==> src/rtl/mips_bus_pkg.sv <==
// rtl/mips_bus_pkg.sv - shared types and constants for the two-master bus arbiter
package mips_bus_pkg;

    // Arbiter FSM: no owner, or the slave granted to master 0 / master 1.
    typedef enum logic [1:0] {
        IDLE = 2'd0,
        GNT0 = 2'd1,
        GNT1 = 2'd2
    } arb_state_t;

    localparam int DEFAULT_ADDR_W = 32;
    localparam int DEFAULT_DATA_W = 32;

    // Read data returned to a master whose transfer was aborted by the stall timer.
    localparam logic [31:0] ABORT_READDATA = 32'hFFFF_FFFF;

endpackage

==> src/rtl/mips_bus_arbiter_if.sv <==
// rtl/mips_bus_arbiter_if.sv - Avalon-style bus bundle: two CPU master ports and one slave port
//
// Signals: m0_* (data port) and m1_* (instruction-fetch port): address, read, write,
//          writedata, byteenable toward the arbiter; waitrequest, readdata back.
//          s_*: address, read, write, writedata, byteenable toward the slave;
//          s_waitrequest, s_readdata back.
// Modports: arb    - the arbiter itself
//           master - the CPU side driving both master ports
//           slave  - the memory side answering the slave port
interface mips_bus_arbiter_if
    import mips_bus_pkg::*;
#(
    parameter int ADDR_W = DEFAULT_ADDR_W,
    parameter int DATA_W = DEFAULT_DATA_W
);
    logic [ADDR_W-1:0]   m0_address,    m1_address;
    logic                m0_read,       m1_read;
    logic                m0_write,      m1_write;
    logic [DATA_W-1:0]   m0_writedata,  m1_writedata;
    logic [DATA_W/8-1:0] m0_byteenable, m1_byteenable;
    logic                m0_waitrequest, m1_waitrequest;
    logic [DATA_W-1:0]   m0_readdata,   m1_readdata;

    logic [ADDR_W-1:0]   s_address;
    logic                s_read;
    logic                s_write;
    logic [DATA_W-1:0]   s_writedata;
    logic [DATA_W/8-1:0] s_byteenable;
    logic                s_waitrequest;
    logic [DATA_W-1:0]   s_readdata;

    modport arb (
        input  m0_address, m0_read, m0_write, m0_writedata, m0_byteenable,
        input  m1_address, m1_read, m1_write, m1_writedata, m1_byteenable,
        output m0_waitrequest, m0_readdata, m1_waitrequest, m1_readdata,
        output s_address, s_read, s_write, s_writedata, s_byteenable,
        input  s_waitrequest, s_readdata
    );

    modport master (
        output m0_address, m0_read, m0_write, m0_writedata, m0_byteenable,
        output m1_address, m1_read, m1_write, m1_writedata, m1_byteenable,
        input  m0_waitrequest, m0_readdata, m1_waitrequest, m1_readdata
    );

    modport slave (
        input  s_address, s_read, s_write, s_writedata, s_byteenable,
        output s_waitrequest, s_readdata
    );

endinterface

==> src/rtl/mips_bus_stall_timer.sv <==
// rtl/mips_bus_stall_timer.sv - 10-bit stall counter for the arbiter abort path (built only with MIPS_BUS_ARB_TIMEOUT_EN)
//
// Ports: clk, reset (async, active-high); clear (highest priority), inc; limit (10 bits);
//        expired - count currently equals limit.
`ifdef MIPS_BUS_ARB_TIMEOUT_EN
module mips_bus_stall_timer (
    input  logic       clk,
    input  logic       reset,
    input  logic       clear,
    input  logic       inc,
    input  logic [9:0] limit,
    output logic       expired
);
    logic [9:0] count;

    always_ff @(posedge clk or posedge reset) begin
        if (reset) begin
            count <= '0;
        end else if (clear) begin
            count <= '0;
        end else if (inc) begin
            count <= count + 10'd1;
        end
    end

    assign expired = (count == limit);

endmodule
`endif

==> src/rtl/mips_bus_arbiter.sv <==
// rtl/mips_bus_arbiter.sv - round-robin arbiter granting one Avalon-style slave to two CPU master ports
//
// Ports: clk, reset (async, active-high); bus (mips_bus_arbiter_if.arb) carrying both
//        master ports and the slave port; timeout_err - sticky stall-abort flag.
// Optional: MIPS_BUS_ARB_TIMEOUT_EN builds the stall timer that aborts a grant after
//           TIMEOUT stalled cycles; without it timeout_err is tied low.
module mips_bus_arbiter
    import mips_bus_pkg::*;
#(
    parameter int ADDR_W  = DEFAULT_ADDR_W,
    parameter int DATA_W  = DEFAULT_DATA_W,
    parameter int TIMEOUT = 255
) (
    input  logic             clk,
    input  logic             reset,
    mips_bus_arbiter_if.arb  bus,
    output logic             timeout_err
);
    if (TIMEOUT < 1 || TIMEOUT > 1023) begin : g_bad_timeout
        $error("mips_bus_arbiter: TIMEOUT must be within 1..1023");
    end
    if (ADDR_W < 1 || DATA_W < 8 || (DATA_W % 8) != 0) begin : g_bad_width
        $error("mips_bus_arbiter: ADDR_W must be >= 1 and DATA_W a multiple of 8");
    end

    arb_state_t state, state_next;
    logic       last_grant, last_grant_next;
    logic       req0, req1, req_g, granted, abort, done;

    assign req0    = bus.m0_read | bus.m0_write;
    assign req1    = bus.m1_read | bus.m1_write;
    assign granted = (state != IDLE);
    assign req_g   = (state == GNT0) ? req0 : (state == GNT1) ? req1 : 1'b0;
    // An abort ends the transfer exactly like a real completion.
    assign done    = req_g & (~bus.s_waitrequest | abort);

`ifdef MIPS_BUS_ARB_TIMEOUT_EN
    localparam logic [DATA_W-1:0] ABORT_DATA = DATA_W'(ABORT_READDATA);
    logic expired;

    mips_bus_stall_timer u_stall_timer (
        .clk     (clk),
        .reset   (reset),
        .clear   (~granted | (state_next != state)),
        .inc     (granted & req_g & bus.s_waitrequest),
        .limit   (10'(TIMEOUT)),
        .expired (expired)
    );

    assign abort = granted & req_g & expired;

    always_ff @(posedge clk or posedge reset) begin
        if (reset) begin
            timeout_err <= 1'b0;
        end else if (abort) begin
            timeout_err <= 1'b1;
        end
    end
`else
    assign abort       = 1'b0;
    assign timeout_err = 1'b0;
`endif

    always_ff @(posedge clk or posedge reset) begin
        if (reset) begin
            state      <= IDLE;
            last_grant <= 1'b1;
        end else begin
            state      <= state_next;
            last_grant <= last_grant_next;
        end
    end

    always_comb begin
        state_next      = state;
        last_grant_next = last_grant;
        case (state)
            IDLE: begin
                // On a tie the master that did not win last time goes first.
                if (req0 && (!req1 || last_grant)) begin
                    state_next = GNT0;
                end else if (req1) begin
                    state_next = GNT1;
                end
            end
            GNT0: begin
                if (done) begin
                    last_grant_next = 1'b0;
                    state_next      = req1 ? GNT1 : IDLE;
                end else if (!req0) begin
                    state_next = IDLE;
                end
            end
            GNT1: begin
                if (done) begin
                    last_grant_next = 1'b1;
                    state_next      = req0 ? GNT0 : IDLE;
                end else if (!req1) begin
                    state_next = IDLE;
                end
            end
            default: state_next = IDLE;
        endcase
    end

    always_comb begin
        bus.s_address      = '0;
        bus.s_read         = 1'b0;
        bus.s_write        = 1'b0;
        bus.s_writedata    = '0;
        bus.s_byteenable   = '0;
        bus.m0_waitrequest = 1'b1;
        bus.m1_waitrequest = 1'b1;
        bus.m0_readdata    = '0;
        bus.m1_readdata    = '0;
        case (state)
            GNT0: begin
                bus.s_address      = bus.m0_address;
                bus.s_read         = bus.m0_read;
                bus.s_write        = bus.m0_write;
                bus.s_writedata    = bus.m0_writedata;
                bus.s_byteenable   = bus.m0_byteenable;
                bus.m0_waitrequest = bus.s_waitrequest;
                bus.m0_readdata    = bus.s_readdata;
`ifdef MIPS_BUS_ARB_TIMEOUT_EN
                if (abort) begin
                    bus.s_read         = 1'b0;
                    bus.s_write        = 1'b0;
                    bus.m0_waitrequest = 1'b0;
                    bus.m0_readdata    = ABORT_DATA;
                end
`endif
            end
            GNT1: begin
                bus.s_address      = bus.m1_address;
                bus.s_read         = bus.m1_read;
                bus.s_write        = bus.m1_write;
                bus.s_writedata    = bus.m1_writedata;
                bus.s_byteenable   = bus.m1_byteenable;
                bus.m1_waitrequest = bus.s_waitrequest;
                bus.m1_readdata    = bus.s_readdata;
`ifdef MIPS_BUS_ARB_TIMEOUT_EN
                if (abort) begin
                    bus.s_read         = 1'b0;
                    bus.s_write        = 1'b0;
                    bus.m1_waitrequest = 1'b0;
                    bus.m1_readdata    = ABORT_DATA;
                end
`endif
            end
            default: ;
        endcase
    end

endmodule
==> src/flat_wrapper.sv <==
// flat-port wrapper written by rule: the top's interface ports become plain ports
module mips_bus_arbiter_flat import mips_bus_pkg::*;
#(
    parameter int ADDR_W  = DEFAULT_ADDR_W,
    parameter int DATA_W  = DEFAULT_DATA_W,
    parameter int TIMEOUT = 255
)
  (clk, reset, timeout_err, bus_m0_address, bus_m0_read, bus_m0_write, bus_m0_writedata, bus_m0_byteenable, bus_m1_address, bus_m1_read, bus_m1_write, bus_m1_writedata, bus_m1_byteenable, bus_m0_waitrequest, bus_m0_readdata, bus_m1_waitrequest, bus_m1_readdata, bus_s_address, bus_s_read, bus_s_write, bus_s_writedata, bus_s_byteenable, bus_s_waitrequest, bus_s_readdata);
  mips_bus_arbiter_if #(.ADDR_W(ADDR_W), .DATA_W(DATA_W)) bus_i ();
  input  logic clk;
  input  logic reset;
  output logic timeout_err;
  input wire logic [$bits(bus_i.m0_address)-1:0] bus_m0_address;
  input wire logic [$bits(bus_i.m0_read)-1:0] bus_m0_read;
  input wire logic [$bits(bus_i.m0_write)-1:0] bus_m0_write;
  input wire logic [$bits(bus_i.m0_writedata)-1:0] bus_m0_writedata;
  input wire logic [$bits(bus_i.m0_byteenable)-1:0] bus_m0_byteenable;
  input wire logic [$bits(bus_i.m1_address)-1:0] bus_m1_address;
  input wire logic [$bits(bus_i.m1_read)-1:0] bus_m1_read;
  input wire logic [$bits(bus_i.m1_write)-1:0] bus_m1_write;
  input wire logic [$bits(bus_i.m1_writedata)-1:0] bus_m1_writedata;
  input wire logic [$bits(bus_i.m1_byteenable)-1:0] bus_m1_byteenable;
  output wire logic [$bits(bus_i.m0_waitrequest)-1:0] bus_m0_waitrequest;
  output wire logic [$bits(bus_i.m0_readdata)-1:0] bus_m0_readdata;
  output wire logic [$bits(bus_i.m1_waitrequest)-1:0] bus_m1_waitrequest;
  output wire logic [$bits(bus_i.m1_readdata)-1:0] bus_m1_readdata;
  output wire logic [$bits(bus_i.s_address)-1:0] bus_s_address;
  output wire logic [$bits(bus_i.s_read)-1:0] bus_s_read;
  output wire logic [$bits(bus_i.s_write)-1:0] bus_s_write;
  output wire logic [$bits(bus_i.s_writedata)-1:0] bus_s_writedata;
  output wire logic [$bits(bus_i.s_byteenable)-1:0] bus_s_byteenable;
  input wire logic [$bits(bus_i.s_waitrequest)-1:0] bus_s_waitrequest;
  input wire logic [$bits(bus_i.s_readdata)-1:0] bus_s_readdata;
  assign bus_i.m0_address = bus_m0_address;
  assign bus_i.m0_read = bus_m0_read;
  assign bus_i.m0_write = bus_m0_write;
  assign bus_i.m0_writedata = bus_m0_writedata;
  assign bus_i.m0_byteenable = bus_m0_byteenable;
  assign bus_i.m1_address = bus_m1_address;
  assign bus_i.m1_read = bus_m1_read;
  assign bus_i.m1_write = bus_m1_write;
  assign bus_i.m1_writedata = bus_m1_writedata;
  assign bus_i.m1_byteenable = bus_m1_byteenable;
  assign bus_m0_waitrequest = bus_i.m0_waitrequest;
  assign bus_m0_readdata = bus_i.m0_readdata;
  assign bus_m1_waitrequest = bus_i.m1_waitrequest;
  assign bus_m1_readdata = bus_i.m1_readdata;
  assign bus_s_address = bus_i.s_address;
  assign bus_s_read = bus_i.s_read;
  assign bus_s_write = bus_i.s_write;
  assign bus_s_writedata = bus_i.s_writedata;
  assign bus_s_byteenable = bus_i.s_byteenable;
  assign bus_i.s_waitrequest = bus_s_waitrequest;
  assign bus_i.s_readdata = bus_s_readdata;
  mips_bus_arbiter #(.ADDR_W(ADDR_W), .DATA_W(DATA_W), .TIMEOUT(TIMEOUT)) u_core (.clk(clk), .reset(reset), .bus(bus_i), .timeout_err(timeout_err));
endmodule
==> config.mk <==
export PLATFORM = asap7
export DESIGN_NAME = mips_bus_arbiter_flat
export DESIGN_NICKNAME = d
export VERILOG_FILES = /design/src/rtl/mips_bus_pkg.sv /design/src/rtl/mips_bus_arbiter_if.sv /design/src/rtl/mips_bus_stall_timer.sv /design/src/rtl/mips_bus_arbiter.sv /design/src/flat_wrapper.sv
export SDC_FILE = /design/constraint.sdc
export NUM_CORES = 1
export LEC_CHECK = 0
export BUFFER_PORTS_ARGS = -buffer_cell BUFx2_ASAP7_75t_R
export CAP_MARGIN = 10
export CELL_PAD_IN_SITES_DETAIL_PLACEMENT = 1
export CELL_PAD_IN_SITES_GLOBAL_PLACEMENT = 1
export CORE_MARGIN = 1
export CORE_UTILIZATION = 16
export CORNER = BC
export CTS_CLUSTER_SIZE = 14
export DETAILED_ROUTE_END_ITERATION = 8
export GPL_ROUTABILITY_DRIVEN = 0
export HOLD_SLACK_MARGIN = 3.0
export PLACE_DENSITY = 0.86
export SYNTH_ARGS = -nofsm -noshare
export SYNTH_HDL_FRONTEND = slang
export SYNTH_SLANG_ARGS = --single-unit
==> constraint.sdc <==
# times in ps, capacitances in fF
create_clock -name clk -period 141 [get_ports clk]
set_clock_uncertainty 20 [all_clocks]
set_input_delay 21.15 -clock clk [delete_from_list [all_inputs] [get_ports clk]]
set_output_delay 21.15 -clock clk [all_outputs]
set_load 1 [all_outputs]
# ---- Yosys cells after proc, flatten, opt, wreduce, memory -nomap -nowiden
# Cells that the tools add are included.
dict set report word_totals {
  reg_bits 3
  inputBits 175
  out_inout_bits 137
  wordCells 43
}
dict set report op_classes {
  n_eq_ne 7
  muxes 23
  bitwise_logic 4
  n_reduce_logical 7
}
# cell count
set op_table {}
lappend op_table {{case mux 32 bit (2 select lines)} 2}
lappend op_table {{two-way mux 32 bit} 2}
lappend op_table {{two-way mux 2 bit} 7}
lappend op_table {{case mux 4 bit (2 select lines)} 1}
lappend op_table {{two-way mux 1 bit} 7}
lappend op_table {{!= test 3 bit, second input constant} 2}
lappend op_table {{case mux 1 bit (2 select lines)} 3}
lappend op_table {{case mux 2 bit (3 select lines)} 1}
lappend op_table {{AND reduction 3 bit} 2}
lappend op_table {{!= test 2 x 1 -> 1 bit, second input constant} 2}
lappend op_table {{!= test 3 x 1 -> 1 bit, second input constant} 1}
lappend op_table {{== test 2 x 1 -> 1 bit, second input constant} 1}
lappend op_table {{== test 2 bit, second input constant} 1}
lappend op_table {{zero test 2 bit} 1}
lappend op_table {{OR 1 bit} 2}
lappend op_table {{nonzero test 2 bit} 1}
lappend op_table {{bitwise AND 1 bit} 1}
lappend op_table {{logical AND 1 bit} 1}
lappend op_table {{zero test 1 bit} 1}
lappend op_table {{logical OR 1 bit} 1}
lappend op_table {{inverter 1 bit} 1}

# ---- Logic depth before layout (Yosys ltp)
# Gate-level depths: netlist of run 1.
dict set report depth {
  word_depth 6
  depth_mapped 5
  ltp_nobuf 3
}

# ---- Worst setup path after synthesis of run 1
# OpenSTA, ideal clock, no wires.
dict set report synth_path {
  path_kind {reg2out}
  startpoint {register u_core.state[1]}
  endpoint {output port bus_s_address[10]}
  arrival_ps 122.5
  required_time_ps 99.8
  slack_ps -22.6
  path_stages_with_launch 6
  path_buffers 2
  path_cell_list {DFFASRHQNx1 BUFx6f INVx5 AND2x4 BUFx4f AO22x2}
}
dict set report synth_via {
  elab_chain_cells 2
  elab_cells_between_ends 3
  classes_between {2 x eq/ne; 1 x mux}
}
# element line
set synth_lines {}
lappend synth_lines {{start: declaration} mips_bus_arbiter.sv:26} ;# arb_state_t state, state_next;
lappend synth_lines {{start signal: assignment} mips_bus_arbiter.sv:69} ;# state <= state_next;
lappend synth_lines {{== test 2 bit / == test 2 x 1 -> 1 bit (equally long branches)} mips_bus_arbiter.sv:116} ;# case (state)
lappend synth_lines {{case mux 32 bit (2 select lines) (*)} mips_bus_arbiter.sv:116}
lappend synth_lines {{end: declaration} flat_wrapper.sv:27} ;# output wire logic [$bits(bus_i.s_address)-1:0] bus_s_address;
# Mark *: on every way between the ends. The rest lies on a longest branch, timed or not.

# ---- Final worst setup path of run 1
dict set report layout_path {
  startpoint {register u_core.state[1]}
  endpoint {output port bus_s_address[3]}
}
# Same word-level chain as after synthesis.

==> results.yml, run 1 <==
detailed_routing:
  first_iter_violations: 82
  wl_per_cell_microns: 2.65
  dr_total_vias: 3934
  detail_route.first_pass.iterations: 4
  final_antenna_net_count: 0
  drcViolationCount: 0
  viasPerCell: 6.51
  wirelength_microns: 1600
status:
  outcome: "complete, but fails checks"
  violations: "setup timing"
setup_path:
  critPathSlowestCell: "DFFASRHQNx1"
  crit_type: "reg -> out"
  startpoint_type: "flip-flop"
  r2r-start: "u_core.state[1]"
  r2r_slack_ps: -34
  crit_path_end_kind: "output port"
  rr_endpoint: "u_core.last_grant"
  path_delay_family: "buffers and inverters"
  critPathArrivalTime_ps: 174
  path_cells: "BUFx6f, INVx6, AND2x6, BUFx12f, AO22x2, BUFx3"
  cp_num_buf_inv: 4
  worstRegToRegCells: 6
  required_ps: 100
  max_stage_delay_ps: 41
  critPathMaxFanout: 15
hold_path:
  min_to: "u_core.state[1]"
  min_path_cells: 4
  hold_path.class: "in -> reg"
  hp-start: "bus_m0_write"
die:
  start_util_pct: 16.3
  fp-row-count: 43
  design.die.area_sq_um: 189
  die_y_microns: 13.7
  die_x_microns: 13.7
  pin_count: 312
  core_sq_um: 135
synthesis:
  synth_warnings: 1
  synth.distinct_cells: 22
  synth.top_cell.area_share_pct: 46.3
  ys_seq_area_share_pct: 5.16
  syn_inst: 191
  synth_area_leader_cell: "AO22x2"
  syn_avg_cell_area_sq_um: 0.115
  yosys-top-cells-area: "AO22x2 (46%), AND3x1 (25%), DFFASRHQNx1 (5.2%)"
  ys_seq_elements: 3
  netlist_area_sq_um: 22.0
power_and_ir_drop:
  power_density_nw_per_um2: 53900
  p_leak_uw: 0.0341
  power_uw: 2810
  ir_drop_mv: 11.0
finish:
  seq_area_sq_um: 1.14
  fill_cells: 942
  layout_common_cells: "BUFx2 (256), AO22x2 (70), AND3x1 (64), BUFx3 (64), BUFx6f (17)"
  nets: 694
  final_area_sq_um: 52.1
  layout.cells.non_filler: 604
  multi_input_area_sq_um: 18.1
  diodes: 0
  final_common_cell: "BUFx2"
  final_layout_size_suffix_gt1_share_pct: 83.2
  area_delta_synth_final_pct: 136
cts:
  tritoncts: "done"
  clk_latency_ps: 33
  htree_levels: 1
  cts_buffer_depth: 2
  clk_pin_slew_ps: 7
  cts_made_buffers: 3
  root_buffer: "BUFx4"
  clkSinkCount: 3
timing:
  slew_violations: 0
  rsz0062_at_grt: "yes"
  slew_headroom_pct: 85.9
  fin_crit_sh_pct: 152
  setup_ws_ps: -73.7
  tightest_slew_ps: 45.2
  setup_tns_ps: -9161
  fmax_mhz: 4660
  hold_violations: 0
  setup_violations: 139
  fin_crit_ps: 215
placed_design:
  hpwl_microns: 1250
  io_buffer_count: 310
  pre_cts_ws_ps: -43.7
  dp_cells: 574
  place_area_sq_um: 46.1
grt:
  grt.overflow.total: 0
  grt_use_total_pct: 9.60
  grt_max_degree: 37
  grt_pass1_wl_microns: 2300
  first_global_vias: 3875
flow_run:
  cap_violations: 0
## state kept, by name, summed over array words and instances, names as in the netlist
| signal | flops |
|---|---|
| u_core.state | 2 |
| u_core.last_grant | 1 |
## synthesized netlist by cell type
library cell   n
OA21x2         1
INVx5          2
TIEHIx1        1
BUFx4f         6
DFFASRHQNx1    3
AO22x1         1
OR2x2          2
BUFx6f         4
TIELOx1        1
NOR3x1         1
BUFx3          6
AND2x4         2
OAI21x1        2
AO21x1         1
AO22x2        70
OR4x1          1
AND4x1         2
BUFx2         13
INVx1          3
NOR2x1         2
AND3x1        64
OR3x1          3
## per-layer routing
metal	global-route usage, %	routed length (microns)	vias up
M7	0	0	-
M6	0	0	0
M5	6.39	177	0
M4	4.99	202	167
M3	17.1	676	429
M2	19.1	546	1930
M1	-	-	1408
## report_power, final
part,total [uW],internal [uW],leakage [uW],switching (uW)
sequential,64.1,53.1,0.000358,11.0
clock,76.6,59.3,0.000272,17.3
combinational,2670,1600,0.0335,1070
## through the flow
step	util, %	hold WS [ps]
floorplan	-	-6.86
global placement	34.0	6.63
detailed placement	34.0	7.31
CTS	37.7	3.29
global route	38.5	5.69
finish	38.5	3.39
## how the worst max path moves through the flow
stage                                from             endpoint  depth (start not counted)
after floorplan           u_core.state[0]    bus_s_address[10]                          5
after global placement    u_core.state[0]  bus_m0_readdata[10]                          5
after detailed placement  u_core.state[0]  bus_m0_readdata[12]                          5
after CTS                 u_core.state[0]    bus_s_address[26]                          6
after global routing      u_core.state[0]    bus_s_address[22]                          6
final                     u_core.state[1]     bus_s_address[3]                          6
## cell type report
type,instances,area share (%)
timing repair buffer,348,56.5
tie,4,0.336
clock buffer,4,0.728
multi-input combinational,154,34.7
sequential,3,2.18
inverter,5,0.700
tap,86,4.81
## tightest hold or removal path, cell delays in order
cell	delay, ps
BUFx2	12
NOR2x1	12
OAI21x1	8
AND4x1	13
## timing repair
| action | CTS | global route |
|---|---|---|
| setup buffers | 2 | 2 |
| cloned | 13 | 3 |
| resized for setup | 102 | 17 |
| pin swaps | 11 | 23 |
| hold buffers | 6 | 0 |
| setup endpoints to repair | 139 | 139 |
| endpoints found under the hold margin | 6 | 0 |
## cell families after synthesis
logic type,count (synthesis),synth area share [%]
AO/OA/AOI/OAI,75,48.8
buffers and inverters,34,14.0
flip-flops,3,5.16
other,2,0.397
AND/OR/NAND/NOR,77,31.6
Note: power is estimated with default switching activity, not from simulation.
==> inputs of run 2 (changes only) <==
--- a/config.mk
+++ b/config.mk
@@ -17,6 +17,7 @@
 export GPL_ROUTABILITY_DRIVEN = 0
 export HOLD_SLACK_MARGIN = 3.0
 export PLACE_DENSITY = 0.86
+export SLEW_MARGIN = 25
 export SYNTH_ARGS = -nofsm -noshare
 export SYNTH_HDL_FRONTEND = slang
 export SYNTH_SLANG_ARGS = --single-unit
==> constraint.sdc (replaced) <==
# times in ps, capacitances in fF
create_clock -name clk -period 141 [get_ports clk]
set_clock_uncertainty 20 [all_clocks]
set_input_delay 7.05 -clock clk [delete_from_list [all_inputs] [get_ports clk]]
set_output_delay 7.05 -clock clk [all_outputs]
set_load 1 [all_outputs]
==> run 2 against run 1 <==
Against the previous run:
- the flow still finishes with violations (setup timing)
- wire length decreased by 4.1%
- hold slack improved by 4.4 ps
- die area unchanged
- critical path type unchanged
- largest power group unchanged
==> results.yml, run 2 (synthesis results as in run 1) <==
status:
  outcome: "complete, but fails checks"
  violations: "setup timing"
die:
  design.die.area_sq_um: 189
  core_sq_um: 135
  start_util_pct: 16.3
  die_y_microns: 13.7
  pin_count: 312
  fp-row-count: 43
  die_x_microns: 13.7
grt:
  first_global_vias: 4044
  m4_usage_pct: 5.37
  grt_max_degree: 37
  grt_use_m2_pct: 16.4
  busiest_layer: "M3"
  m3_usage_pct: 17.6
  grt.overflow.total: 0
  grt_pass1_wl_microns: 2210
  grt_use_total_pct: 9.14
timing:
  tightest_slew_ps: 43.2
  fin_crit_sh_pct: 143
  rsz0062_at_grt: "yes"
  setup_ws_ps: -60.6
  whs_ps: 7.75
  slew_violations: 0
  fin_crit_ps: 202
  hold_violations: 0
  setup_violations: 139
  fmax_mhz: 4960
  setup_tns_ps: -7644
  slew_headroom_pct: 86.5
finish:
  nets: 709
  final_layout_size_suffix_gt1_share_pct: 83.7
  final_area_sq_um: 54.0
  final_common_cell: "BUFx2"
  layout_common_cells: "BUFx2 (262), BUFx3 (73), AO22x2 (70), AND3x1 (64), BUFx12f (15)"
  top_register: "u_core.state"
  largest_register_ffs: 2
  diodes: 0
  fill_cells: 952
  layout.cells.non_filler: 619
  reg_top3: "u_core.state (2), u_core.last_grant (1)"
  area_delta_synth_final_pct: 145
setup_path:
  critPathSlowestCell: "DFFASRHQNx1"
  crit_path_end_kind: "output port"
  path_cells: "BUFx6f, INVx6, BUFx4f, BUFx12f, AND3x1, BUFx2"
  required_ps: 114
  critPathMaxFanout: 13
  max_stage_delay_ps: 41
  startpoint_type: "flip-flop"
  crit_type: "reg -> out"
  r2r_slack_ps: -27
  critPathArrivalTime_ps: 175
placed_design:
  io_buffer_count: 310
  hpwl_microns: 1220
  dp_cells: 578
  place_area_sq_um: 46.6
  pre_cts_ws_ps: -33.4
detailed_routing:
  drcViolationCount: 0
  wl_per_cell_microns: 2.48
  final_antenna_net_count: 0
  wirelength_microns: 1540
  first_iter_violations: 50
  viasPerCell: 6.39
  m2Wirelength_microns: 508
  dr_wl_m4_microns: 189
  detail_route.first_pass.iterations: 3
  m3_length_microns: 674
  dr_total_vias: 3954
hold_path:
  hold_path.class: "in -> reg"
cts:
  clk_latency_ps: 33
  clkSinkCount: 3
  cts_buffer_depth: 2
  tritoncts: "done"
  root_buffer: "BUFx4"
  htree_levels: 1
  clk_pin_slew_ps: 7
  cts_made_buffers: 3
power_and_ir_drop:
  p_leak_uw: 0.0358
  power_density_nw_per_um2: 54000
  ir_drop_mv: 12.4
flow_run:
  cap_violations: 0
==> run 2: cell types whose count changed in the layout (fill, tap and decap cells not counted) <==
cell	change
BUFx3	+9
AND2x4	+1
BUFx12f	+6
BUFx6f	-5
BUFx10	-1
BUFx2	+6
BUFx4	-1
==> run 2: final timing paths <==
check | endpoint | startpoint | cells past startpoint
worst max register to register | u_core.last_grant | u_core.state[1] | 6
worst max-delay path | bus_m1_readdata[20] | u_core.state[1] | 6
max in group asynchronous | u_core.last_grant | reset | 7
worst min register to register | u_core.last_grant | u_core.last_grant | 2
min in group asynchronous | u_core.state[0] | reset | 7
worst min-delay path | u_core.state[1] | bus_m1_write | 5
==> run 2: final cells by class <==
cell class	count	area [sq um]	area share, %
inverter	5	0.365	0.675
tie	4	0.175	0.324
timing repair buffer	362	31.2	57.8
clock buffer	4	0.379	0.702
sequential	3	1.14	2.11
tap	86	2.51	4.64
multi-input combinational	155	18.2	33.7
==> run 2: timing repair <==
item,CTS,global route
hold endpoints to repair,6,0
gates resized for setup,87,30
setup buffers,3,1
cloned,10,6
endpoints found under the setup margin,139,139
pin swaps,0,19
hold buffers,17,0
==> run 2: per-stage QoR <==
step	util [%]	total power, uW
after floorplan	-	1430
after global placement	34.4	2140
after detailed placement	34.4	2180
after CTS	38.6	2730
after global routing	39.9	3030
final	39.9	2920
==> run 2: power by group <==
group	internal (uW)	total [uW]	leakage [uW]	switching, uW
logic	1700	2780	0.0352	1080
clock network	59.3	75.9	0.000272	16.6
registers	53.1	64.4	0.000358	11.2
total	1810	2920	0.0358	1110
==> run 2: metal layers <==
| metal | up-vias | part of all wire [%] |
|---|---|---|
| M7 | - | 0.065 |
| M6 | 4 | 0 |
| M5 | 4 | 11 |
| M4 | 186 | 12 |
| M3 | 376 | 44 |
| M2 | 1945 | 33 |
| M1 | 1439 | - |
==> run 2: critical path, delay by kind of cell (launching register included) <==
kind	cells	cell delay (ps)
AND/OR/NAND/NOR	1	20
buffers and inverters	5	74
flip-flops	1	41
